--- src/rtl/sd_crc_lanes.sv ---
// Multi-lane serial CRC engine (MSB-first, zero init) with unload and check sequencing.
// One CRC register per lane; a shared counter and FSM drive unload/check of CRC_W bits.
module sd_crc_lanes #(
  parameter int unsigned      CRC_W = 16,
  parameter logic [CRC_W-1:0] POLY  = 16'h1021,
  parameter int unsigned      LANES = 4
) (
  input  logic             iclk,
  input  logic             irst,
  input  logic             iclr,
  input  logic             ien,
  input  logic [LANES-1:0] idata,
  input  logic             iunload,
  input  logic             icheck,
  output logic [LANES-1:0] ocrc,
  output logic             ovalid,
  output logic             obusy,
  output logic             odone,
  output logic [LANES-1:0] oerr
);

  localparam int unsigned CntW = $clog2(CRC_W);

  typedef enum logic [1:0] {StIdle, StUnload, StCheck} state_e;

  state_e           state_q, state_d;
  logic [CRC_W-1:0] crc_q [LANES];
  logic [CRC_W-1:0] crc_d [LANES];
  logic [CntW-1:0]  cnt_q, cnt_d;
  logic [LANES-1:0] mis_q, mis_d;
  logic [LANES-1:0] err_q, err_d;
  logic             done_q, done_d;
  logic             last;

  assign last = (cnt_q == CntW'(CRC_W - 1));

  always_comb begin
    state_d = state_q;
    crc_d   = crc_q;
    cnt_d   = cnt_q;
    mis_d   = mis_q;
    err_d   = err_q;
    done_d  = 1'b0;
    unique case (state_q)
      StIdle: begin
        // Accumulate first so a same-cycle start operates on the updated register.
        if (ien) begin
          for (int unsigned l = 0; l < LANES; l++) begin
            crc_d[l] = {crc_q[l][CRC_W-2:0], 1'b0} ^
                       ((idata[l] ^ crc_q[l][CRC_W-1]) ? POLY : '0);
          end
        end
        if (iunload) begin
          state_d = StUnload;
          cnt_d   = '0;
          err_d   = '0;
          mis_d   = '0;
        end else if (icheck) begin
          state_d = StCheck;
          cnt_d   = '0;
          err_d   = '0;
          mis_d   = '0;
        end
      end
      StUnload: begin
        for (int unsigned l = 0; l < LANES; l++) begin
          crc_d[l] = {crc_q[l][CRC_W-2:0], 1'b0};
        end
        cnt_d = cnt_q + 1'b1;
        if (last) begin
          state_d = StIdle;
          cnt_d   = '0;
          done_d  = 1'b1;
        end
      end
      StCheck: begin
        if (ien) begin
          for (int unsigned l = 0; l < LANES; l++) begin
            mis_d[l] = mis_q[l] | (idata[l] ^ crc_q[l][CRC_W-1]);
            crc_d[l] = {crc_q[l][CRC_W-2:0], 1'b0};
          end
          cnt_d = cnt_q + 1'b1;
          if (last) begin
            state_d = StIdle;
            cnt_d   = '0;
            err_d   = mis_d;
            done_d  = 1'b1;
          end
        end
      end
      default: state_d = StIdle;
    endcase
  end

  always_ff @(posedge iclk) begin
    if (irst || iclr) begin
      state_q <= StIdle;
      for (int unsigned l = 0; l < LANES; l++) begin
        crc_q[l] <= '0;
      end
      cnt_q  <= '0;
      mis_q  <= '0;
      err_q  <= '0;
      done_q <= 1'b0;
    end else begin
      state_q <= state_d;
      crc_q   <= crc_d;
      cnt_q   <= cnt_d;
      mis_q   <= mis_d;
      err_q   <= err_d;
      done_q  <= done_d;
    end
  end

  always_comb begin
    ocrc = '0;
    for (int unsigned l = 0; l < LANES; l++) begin
      ocrc[l] = crc_q[l][CRC_W-1];
    end
  end

  assign ovalid = (state_q == StUnload);
  assign obusy  = (state_q != StIdle);
  assign odone  = done_q;
  assign oerr   = err_q;

endmodule

--- config.mk ---
export PLATFORM = ihp-sg13g2
export DESIGN_NAME = sd_crc_lanes
export DESIGN_NICKNAME = d
export VERILOG_FILES = /design/src/rtl/sd_crc_lanes.sv
export SDC_FILE = /design/constraint.sdc
export NUM_CORES = 1
export LEC_CHECK = 0
export ABC_CLOCK_PERIOD_IN_PS = 850
export BUFFER_PORTS_ARGS = -buffer_cell sg13g2_buf_2
export CORE_ASPECT_RATIO = 1.2
export CORE_MARGIN = 20
export CORE_UTILIZATION = 54
export DETAILED_ROUTE_END_ITERATION = 16
export GPL_TIMING_DRIVEN = 1
export PLACE_DENSITY_LB_ADDON = 0.1
export SYNTH_ARGS = -nofsm -noshare
export SYNTH_HDL_FRONTEND = slang
export SYNTH_SLANG_ARGS = --single-unit
--- constraint.sdc ---
create_clock -name iclk -period 0.85 [get_ports iclk]
set_input_delay 0.085 -clock iclk [delete_from_list [all_inputs] [get_ports iclk]]
set_output_delay 0.085 -clock iclk [all_outputs]
set_load 0.05 [all_outputs]
==> results of run 1 <==
==> path summary, 6_finish.rpt <==
path                     end  cells past startpoint
setup / recovery    crc_q[0]                      7
hold / removal    state_q[1]                      4
setup reg to reg    crc_q[0]                      7
hold reg to reg    crc_q[25]                      2
==> registers in the layout (all words and copies together) (netlist names) <==
name     cells
oerr         4
mis_q        4
crc_q       60
state_q      2
odone        1
cnt_q        4
ocrc         4
==> layout make-up <==
class | instances | area, um2 | share of cell area
clock buffers | 17 | 392 | 0.0424
clock inverters | 1 | 5.44 | 0.000589
inverters | 10 | 54.4 | 0.00589
multi-input cells | 266 | 2730 | 0.296
flip-flops and latches | 79 | 3870 | 0.419
tie cells | 79 | 573 | 0.0621
repair buffers | 104 | 1610 | 0.174
==> metal layers <==
layer,vias to the layer above,GRT usage
Metal2,1326,0.193
Metal4,0,0.00122
Metal1,1589,-
Metal3,57,0.0973
Metal5,-,0
==> critical path: cells and delay by family, from the launching register on <==
family	cells	cell delay [ps]
AOI/OAI and AO/OA	2	240
buffers and inverters	3	290
DFF	1	190
and+or+nand+nor	2	240
==> per-stage QoR <==
step / setup TNS [ps] / std cells / area, um2
global placement: -12470 / 524 / 7790
CTS: -9220 / 555 / 9060
floorplan: -14850 / 462 / 7260
finish: -11990 / 556 / 9240
detailed placement: -15860 / 524 / 7790
global route: -14230 / 556 / 9240
==> repair_timing <==
action                     4_1_cts  5_1_grt
hold buffers                     4        0
setup buffers                    9        2
setup endpoints to repair       82       84
pin swaps                       52        6
hold endpoints to repair         3        0
gates resized for setup        117       28
==> power by group through the flow <==
stage | logic [uW] | clock network [uW] | registers, uW
6_report | 788 | 2370 | 5100
5_1_grt | 840 | 2560 | 5100
4_1_cts | 734 | 2410 | 5100
3_5_place_dp | 518 | 0 | 5150
3_3_place_gp | 512 | 0 | 5150
2_1_floorplan | 349 | 0 | 5140
==> cell usage in the layout (no fill, tap or decap), drive strengths merged <==
cell type | netlist | layout
or2 | 2 | 2
dfrbpq | 79 | 79
xnor2 | 12 | 12
nor3 | 4 | 4
a22oi | 5 | 5
tiehi | 1 | 79
nor2 | 14 | 14
a21oi | 73 | 73
nand2b | 4 | 4
or3 | 1 | 1
nand4 | 1 | 1
and3 | 1 | 1
buf | 28 | 117
nor2b | 2 | 2
nand3b | 1 | 1
a21o | 1 | 1
dlygate4sd3 | 0 | 4
inv | 10 | 11
xor2 | 1 | 1
and2 | 7 | 7
mux2 | 4 | 4
and4 | 2 | 2
nand2 | 118 | 118
nand3 | 2 | 2
o21ai | 11 | 11
==> cell families (layout without fill, tap and decap cells) <==
group / after synthesis / in the layout
AOI/OAI and AO/OA: 90 / 90
xor gates and xnor gates: 13 / 13
buffers and inverters: 38 / 132
DFF: 79 / 79
muxes: 4 / 4
other: 1 / 79
and+or+nand+nor: 159 / 159
==> metrics.txt, run 1 <==
Tot Pwr=around 8300 uW; net load switching power=between 1000 and 1500 uW; Final Hold Viols=0; slowest CP cell=dfrbpq_2; Final Max Tran Viols=0; CP Capture Type=flop; fin nets=about 570; HP Class=in2reg; drt first-iter violations=175; vias in the first global route=about 3.1k; first-pass GRT wire length=around 18,000 um; largest family of logic cells by synthesized area=simple AND/OR/NAND/NOR gates; Die Y=162 um; area delta synth->final=38.5%; clock root cell=buf_4; Max-Cap Viols=0; outcome=complete, but fails checks; Simple-Gate Fraction of Synth Area=0.187; I/O Pins=21; tap cell count=0; initial cell density of the core=0.562; max-fanout violation count=1; Internal Power=between 6000 and 7000 uW; post-synth top area share=0.580; Synth cell types=30; Avg Inst Size Synth=17.4 um2; CP Cell Sequence=buf_2, nor2b_2, a21o_2, buf_8, buf_2, nand2_1, a21oi_1; reg2reg start=state_q[0]; highest clock rate=913 MHz; top-count cell post-synth=nand2_1; most used cell, CP=buf_2; Clk Latency, worst-skew pair=approximately 330 ps; Buffers on Ports=20; top_reg_cell synth=dfrbpq_1; Final min period=about 1100 ps; Die W=141 um; RSZ-0062 raised after global routing=true; Combinational Power Share=0.095; Post-Route WL=11,500 um; Compound-Gate Fraction of Synth Area=0.125; H-tree depth=4; drt drc=0; VDD IR max=just under 0.007 V; CP Max Fanout=8; Vias/cell=5.35; clock network fraction of total power=0.287; Reg2Reg Setup Slack=-250 ps; Metal2 Routed Length=roughly 6900 um; Metal4 WL post-DR=366 um; # fillers=457; register area share after synthesis=0.580; top cells by count, synth=114 x nand2_1, 79 x dfrbpq_1, 72 x a21oi_1; clock sinks=just under 80; Final Util=0.778; leading area contributor after synthesis=dfrbpq_1; # diodes=0; CTS clock-pin slew for the worst setup and hold paths=around 30 ps; failing checks=fanout limit, setup timing; wire per inst=approximately 21 um; Sequential Power Share=0.618; initial antenna violation count=0; core box area=roughly 12,000 um2; CP Launch Point=state_q[0]; critical path data arrival time=~1300 ps; Post-Synthesis Cell Area=~6700 um2; via count=approximately 3.0k; top sig layer=Metal4; All-Layer GR Usage=0.0701; Metal3 Routed Length=around 4300 um; XOR/XNOR Fraction of Synth Area=0.0283; max incr delay on CP=~190 ps; Detailed Routing Iterations Pass 1=4; Core Rows=31; full die area=roughly 23,000 um2; grt total ovfl=0; Final Setup Violations=a little under 80; share of cells above drive strength 1=0.333; Critical Path Start Type=flop; Worst slew margin=0.920; Min Hold Slack=about 90 ps; Post-DP HPWL=between 7000 and 8000 um; final period utilization=1.29; CTS Buffer Depth=2; Post-Syn Instances=~380; cts bufs inserted=17; min-delay src=ien; Lkg Pwr=approximately 0.24 uW; number of synthesized register bits=79; final setup margin=-246 ps; worst clock skew=about 4.7 ps; mux contribution to synthesized area=0.0109; Place WS=-271 ps; post-route ant nets=0; Final Wtd Congestion=0.453; Syn. warnings=1; pwr dens=894 nW/um2; largest cells by area after synthesis=dfrbpq_1 58%, nand2_1 12%, a21oi_1 9.8%; Critical Path RT=~1100 ps; Net Sw Frac=0.163; TritonCTS clock tree=done; Worst-Margin Slew=about 200 ps; critical setup path kind=reg2reg; largest net degree at the start of global routing=17
(Power assumes the default switching activity.)
==> run 2, diff against run 1 <==
SETUP_SLACK_MARGIN = 0.02   (was not set)
==> run 2 against run 1 <==
  * The run still ends with fanout limit, setup timing unresolved
  * First-iteration DRC count down 14%
  * Hold slack improved by 4.5 ps
  * Clock skew increased by 1.5 ps
  * Power barely moved
  * Global-route usage is 0.058 points higher
  * Sequential power hardly changed
  * Cell count rose by 0.18%
  * Clock power is essentially flat
==> metrics.txt, run 2 (synthesized netlist as in run 1, its figures left out) <==
Lkg Pwr=0.239 uW (-0.98%); failing checks=fanout limit, setup timing; Clk Latency, worst-skew pair=330 ps (about the same); Final min period=1030 ps (-63.4 ps); H-tree depth=4 (unchanged); drt drc=0 (unchanged); share of cells above drive strength 1=0.350 (+0.0174); full die area=22,900 um2 (unchanged); highest clock rate=969 MHz (+6.1%); # diodes=0 (unchanged); Post-Route WL=11,400 um (-1.1%); Die W=141 um (unchanged); critical setup path kind=reg2reg; initial antenna violation count=0 (unchanged); core box area=11,900 um2 (unchanged); most frequent cells in the layout=79 x tiehi, 74 x dfrbpq_1, 65 x nand2_1; Post-DP HPWL=7430 um (unchanged); via count=2,974 (+0.067%); area delta synth->final=39.6%; most common cell after layout, fill and taps aside=tiehi; CP Capture Type=flop; CTS clock-pin slew for the worst setup and hold paths=30 ps (about the same); top sig layer=Metal4; Die Y=162 um (unchanged); grt total ovfl=0 (unchanged); # placed instances=524 (unchanged); All-Layer GR Usage=0.0706 (+0.000576); Critical Path Start Type=flop; Final Max Tran Viols=0 (unchanged); worst clock skew=6.25 ps (+1.53 ps); drt first-iter violations=151 (-14%); I/O Pins=21 (unchanged); VDD IR max=0.00917 V (+33%); max-fanout violation count=1 (unchanged); reg2reg start=state_q[0]; Metal4 WL post-DR=269 um (-27%); clock root cell=buf_4; cts bufs inserted=17 (unchanged); fin nets=568 (+0.18%); final period utilization=1.21 (-0.0746); initial cell density of the core=0.562 (unchanged); Vias/cell=5.34 (-0.11%); Area after DPL=7790 um2 (unchanged); Critical Path RT=1060 ps (about the same); min-delay src=ien; final std cells w/o fill=557 (+0.18%); max FFs per register=60 (unchanged); wire per inst=20.4 um (-1.2%); Place WS=-271 ps (unchanged); post-route ant nets=0 (unchanged); Buffers on Ports=20 (unchanged); first-pass GRT wire length=18,300 um (+0.99%); critical path data arrival time=1240 ps (-50 ps); final setup margin=-182 ps (+63.4 ps); Detailed Routing Iterations Pass 1=4 (unchanged); CTS Buffer Depth=2 (unchanged); CP Max Fanout=5 (-3); clock sinks=79 (unchanged); Worst slew margin=0.916 (-0.00376); TritonCTS clock tree=done; outcome=complete, but fails checks; Top reg by flops=crc_q; Final Hold Viols=0 (unchanged); Max-Cap Viols=0 (unchanged); Metal3 Routed Length=4250 um (-0.42%); Worst-Margin Slew=210 ps (+9.42 ps); Final Instance Area=9310 um2 (+0.77%); vias in the first global route=3,104 (+0.42%); Final Wtd Congestion=0.453 (unchanged); tap cell count=0 (unchanged); pwr dens=887 nW/um2 (-0.77%); # fillers=450 (-1.5%); HP Class=in2reg; RSZ-0062 raised after global routing=true; Core Rows=31 (unchanged); CP Launch Point=state_q[0]; Metal2 Routed Length=6870 um (-0.10%); largest net degree at the start of global routing=17 (unchanged); Final Setup Violations=79 (unchanged)
run 2: layout make-up:
class | instances | area (um2) | area share
sequential | 79 | 3880 | 0.417
multi-input combinational | 266 | 2760 | 0.297
timing repair buffer | 105 | 1640 | 0.176
tie | 79 | 573 | 0.0616
clock buffer | 17 | 392 | 0.0421
inverter | 10 | 54.4 | 0.00585
clock inverter | 1 | 5.44 | 0.000585
run 2: critical path, cell delays in order (launching register included):
cell and delay [ps]:
dfrbpq_2 190, buf_1 80, buf_8 80, xor2_1 110, buf_4 140, buf_8 80
nand2b_1 70, a21oi_1 90, nand2b_1 80
run 2: metal layers:
metal | global-route usage | up-vias
Metal1 | - | 1587
Metal2 | 0.195 | 1336
Metal3 | 0.0978 | 51
Metal4 | 0.00122 | 0
Metal5 | 0 | -
run 2: metrics by stage:
stage           util  TNS [ps]  power (uW)  hold slack, ps
2_1_floorplan      -    -14850        5490             202
3_3_place_gp   0.656    -12470        5660             278
3_5_place_dp   0.656    -15860        5660             284
4_1_cts        0.767     -9220        8240            52.9
5_1_grt        0.784    -12960        8500            94.7
6_report       0.784    -10310        8250            94.8
run 2: power by group:
| part | switching, uW | total, uW | internal (uW) |
|---|---|---|---|
| Clock | 938 | 2360 | 1420 |
| Sequential | 17.6 | 5100 | 5080 |
| Combinational | 380 | 796 | 416 |
run 2: repair_timing:
item	CTS	global route
hold buffers	4	0
gates cloned	0	0
endpoints found under the hold margin	3	0
setup endpoints to repair	83	85
pin swaps	52	15
setup buffers	9	2
gates resized for setup	122	37
run 2: worst paths after layout:
check	endpoint	slack (ps)	cells after the start
max	cnt_q[1]	-180	8
min	mis_q[0]	90	4
max reg2reg	cnt_q[1]	-180	8
min reg2reg	crc_q[25]	290	2
==> run 3, diff against run 2 <==
CTS_BUF_LIST = sg13g2_buf_8 sg13g2_buf_16   (was not set)
==> run 3 against run 2 <==
  * The flow still finishes with violations (fanout limit, setup timing)
  * Clock skew down 0.89 ps
  * Cell count decreased by 0.54%
  * Final area increased by 5.3%
  * Critical path depth decreased by 1
==> metrics.txt, run 3 (synthesized netlist as in run 1, its figures left out) <==
Buffers on Ports=20 (unchanged); Detailed Routing Iterations Pass 1=4 (unchanged); Tot Pwr=9980 uW (+21%); full die area=22,900 um2 (unchanged); # diodes=0 (unchanged); area delta synth->final=47.0%; Final Hold Viols=0 (unchanged); wire per inst=23.1 um (+13%); RSZ-0062 raised after global routing=true; tap cell count=0 (unchanged); clock sinks=79 (unchanged); Worst-Margin Slew=247 ps (+37.1 ps); pwr dens=1020 nW/um2 (+15%); final period utilization=1.23 (+0.0176); # placed instances=524 (unchanged); Lkg Pwr=0.233 uW (-2.5%); largest net degree at the start of global routing=17 (unchanged); most frequent cells in the layout=79 x tiehi, 77 x dfrbpq_1, 74 x nand2_2; # fillers=366 (-19%); Max-Cap Viols=0 (unchanged); Die Y=162 um (unchanged); clock root cell=buf_8; CTS Buffer Depth=2 (unchanged); post-route ant nets=0 (unchanged); first-pass GRT wire length=19,200 um (+4.9%); highest clock rate=955 MHz (-1.4%); Area after DPL=7790 um2 (unchanged); cts bufs inserted=17 (unchanged); Post-DP HPWL=7430 um (unchanged); Core Rows=31 (unchanged); drt first-iter violations=182 (+21%); final std cells w/o fill=554 (-0.54%); max-fanout violation count=1 (unchanged); most common cell after layout, fill and taps aside=tiehi; TritonCTS clock tree=done; Worst slew margin=0.901 (-0.0148); Die W=141 um (unchanged); grt total ovfl=0 (unchanged); CP Capture Type=flop; VDD IR max=0.0114 V (+24%); Clk Latency, worst-skew pair=300 ps (-30 ps); Final Util=0.826 (+0.0417); Final min period=1050 ps (+14.9 ps); Post-Route WL=12,800 um (+12%); fin nets=565 (-0.53%); max FFs per register=60 (unchanged); Final Max Tran Viols=0 (unchanged); Place WS=-271 ps (unchanged); final setup margin=-197 ps (-14.9 ps); critical setup path kind=reg2reg; HP Class=in2reg; vias in the first global route=3,016 (-2.8%); Critical Path RT=1030 ps (-30 ps); Reg2Reg Setup Slack=-200 ps (about the same); worst clock skew=5.35 ps (-0.894 ps); via count=3,012 (+1.3%); core box area=11,900 um2 (unchanged); area of the multi-input gates=2850 um2 (+3.2%); Final Instance Area=9800 um2 (+5.3%); Final Setup Violations=79 (unchanged); All-Layer GR Usage=0.0756 (+0.00497); CTS clock-pin slew for the worst setup and hold paths=30 ps (about the same); failing checks=fanout limit, setup timing; Top reg by flops=crc_q; I/O Pins=21 (unchanged); critical path data arrival time=1220 ps (-20 ps); initial cell density of the core=0.562 (unchanged); Final Wtd Congestion=0.453 (unchanged); H-tree depth=4 (unchanged); register area=3870 um2 (-0.14%); initial antenna violation count=0 (unchanged); Vias/cell=5.44 (+1.8%); drt drc=0 (unchanged); Critical Path Start Type=flop; CP Max Fanout=4 (-1); share of cells above drive strength 1=0.386 (+0.0362); outcome=complete, but fails checks
run 3: critical path, cell delays in order (launching register included):
cell	delay (ps)
dfrbpq_2	190
buf_4	80
buf_8	70
buf_1	70
nand3b_1	150
nand2b_1	130
nand2_2	70
mux2_1	170
run 3: metal layers:
metal | GRT usage | routed length (um) | vias to the layer above
Metal1 | - | - | 1588
Metal2 | 0.217 | 7790 | 1346
Metal3 | 0.0995 | 4510 | 78
Metal4 | 0 | 489 | 0
Metal5 | 0 | 0 | -
run 3: per-stage QoR:
| step | hold WS, ps | TNS [ps] |
|---|---|---|
| 6_report | 23.1 | -11930 |
| 5_1_grt | 11.3 | -14910 |
| 4_1_cts | 8.24 | -8650 |
| 3_5_place_dp | 284 | -15860 |
| 3_3_place_gp | 278 | -12470 |
| 2_1_floorplan | 202 | -14850 |
run 3: worst paths after layout:
| check | depth (start not counted) | from | to |
|---|---|---|---|
| setup reg to reg | 7 | state_q[0] | oerr[3] |
| hold reg to reg | 2 | crc_q[1] | crc_q[1] |
| hold / removal | 3 | iunload | state_q[0] |
| setup / recovery | 7 | state_q[0] | oerr[3] |
run 3: final cells by class:
type | count | share of cell area
clock buffers | 17 | 0.0764
clock inverters | 1 | 0.000555
inverters | 10 | 0.00555
multi-input cells | 266 | 0.291
flip-flops and latches | 79 | 0.395
tie cells | 79 | 0.0585
repair buffers | 102 | 0.173
run 3: what timing repair did:
item,in CTS,in global routing
pin swaps,44,29
setup buffers,10,1
hold buffers,1,0
hold endpoints to repair,1,0
setup endpoints to repair,80,83
gates resized for setup,125,55
run 3: power by group:
part / total [uW] / internal [uW] / switching, uW
registers: 5110 / 5090 / 19.7
logic: 862 / 448 / 414
clock network: 4010 / 2820 / 1200
total: 9980 / 8350 / 1630
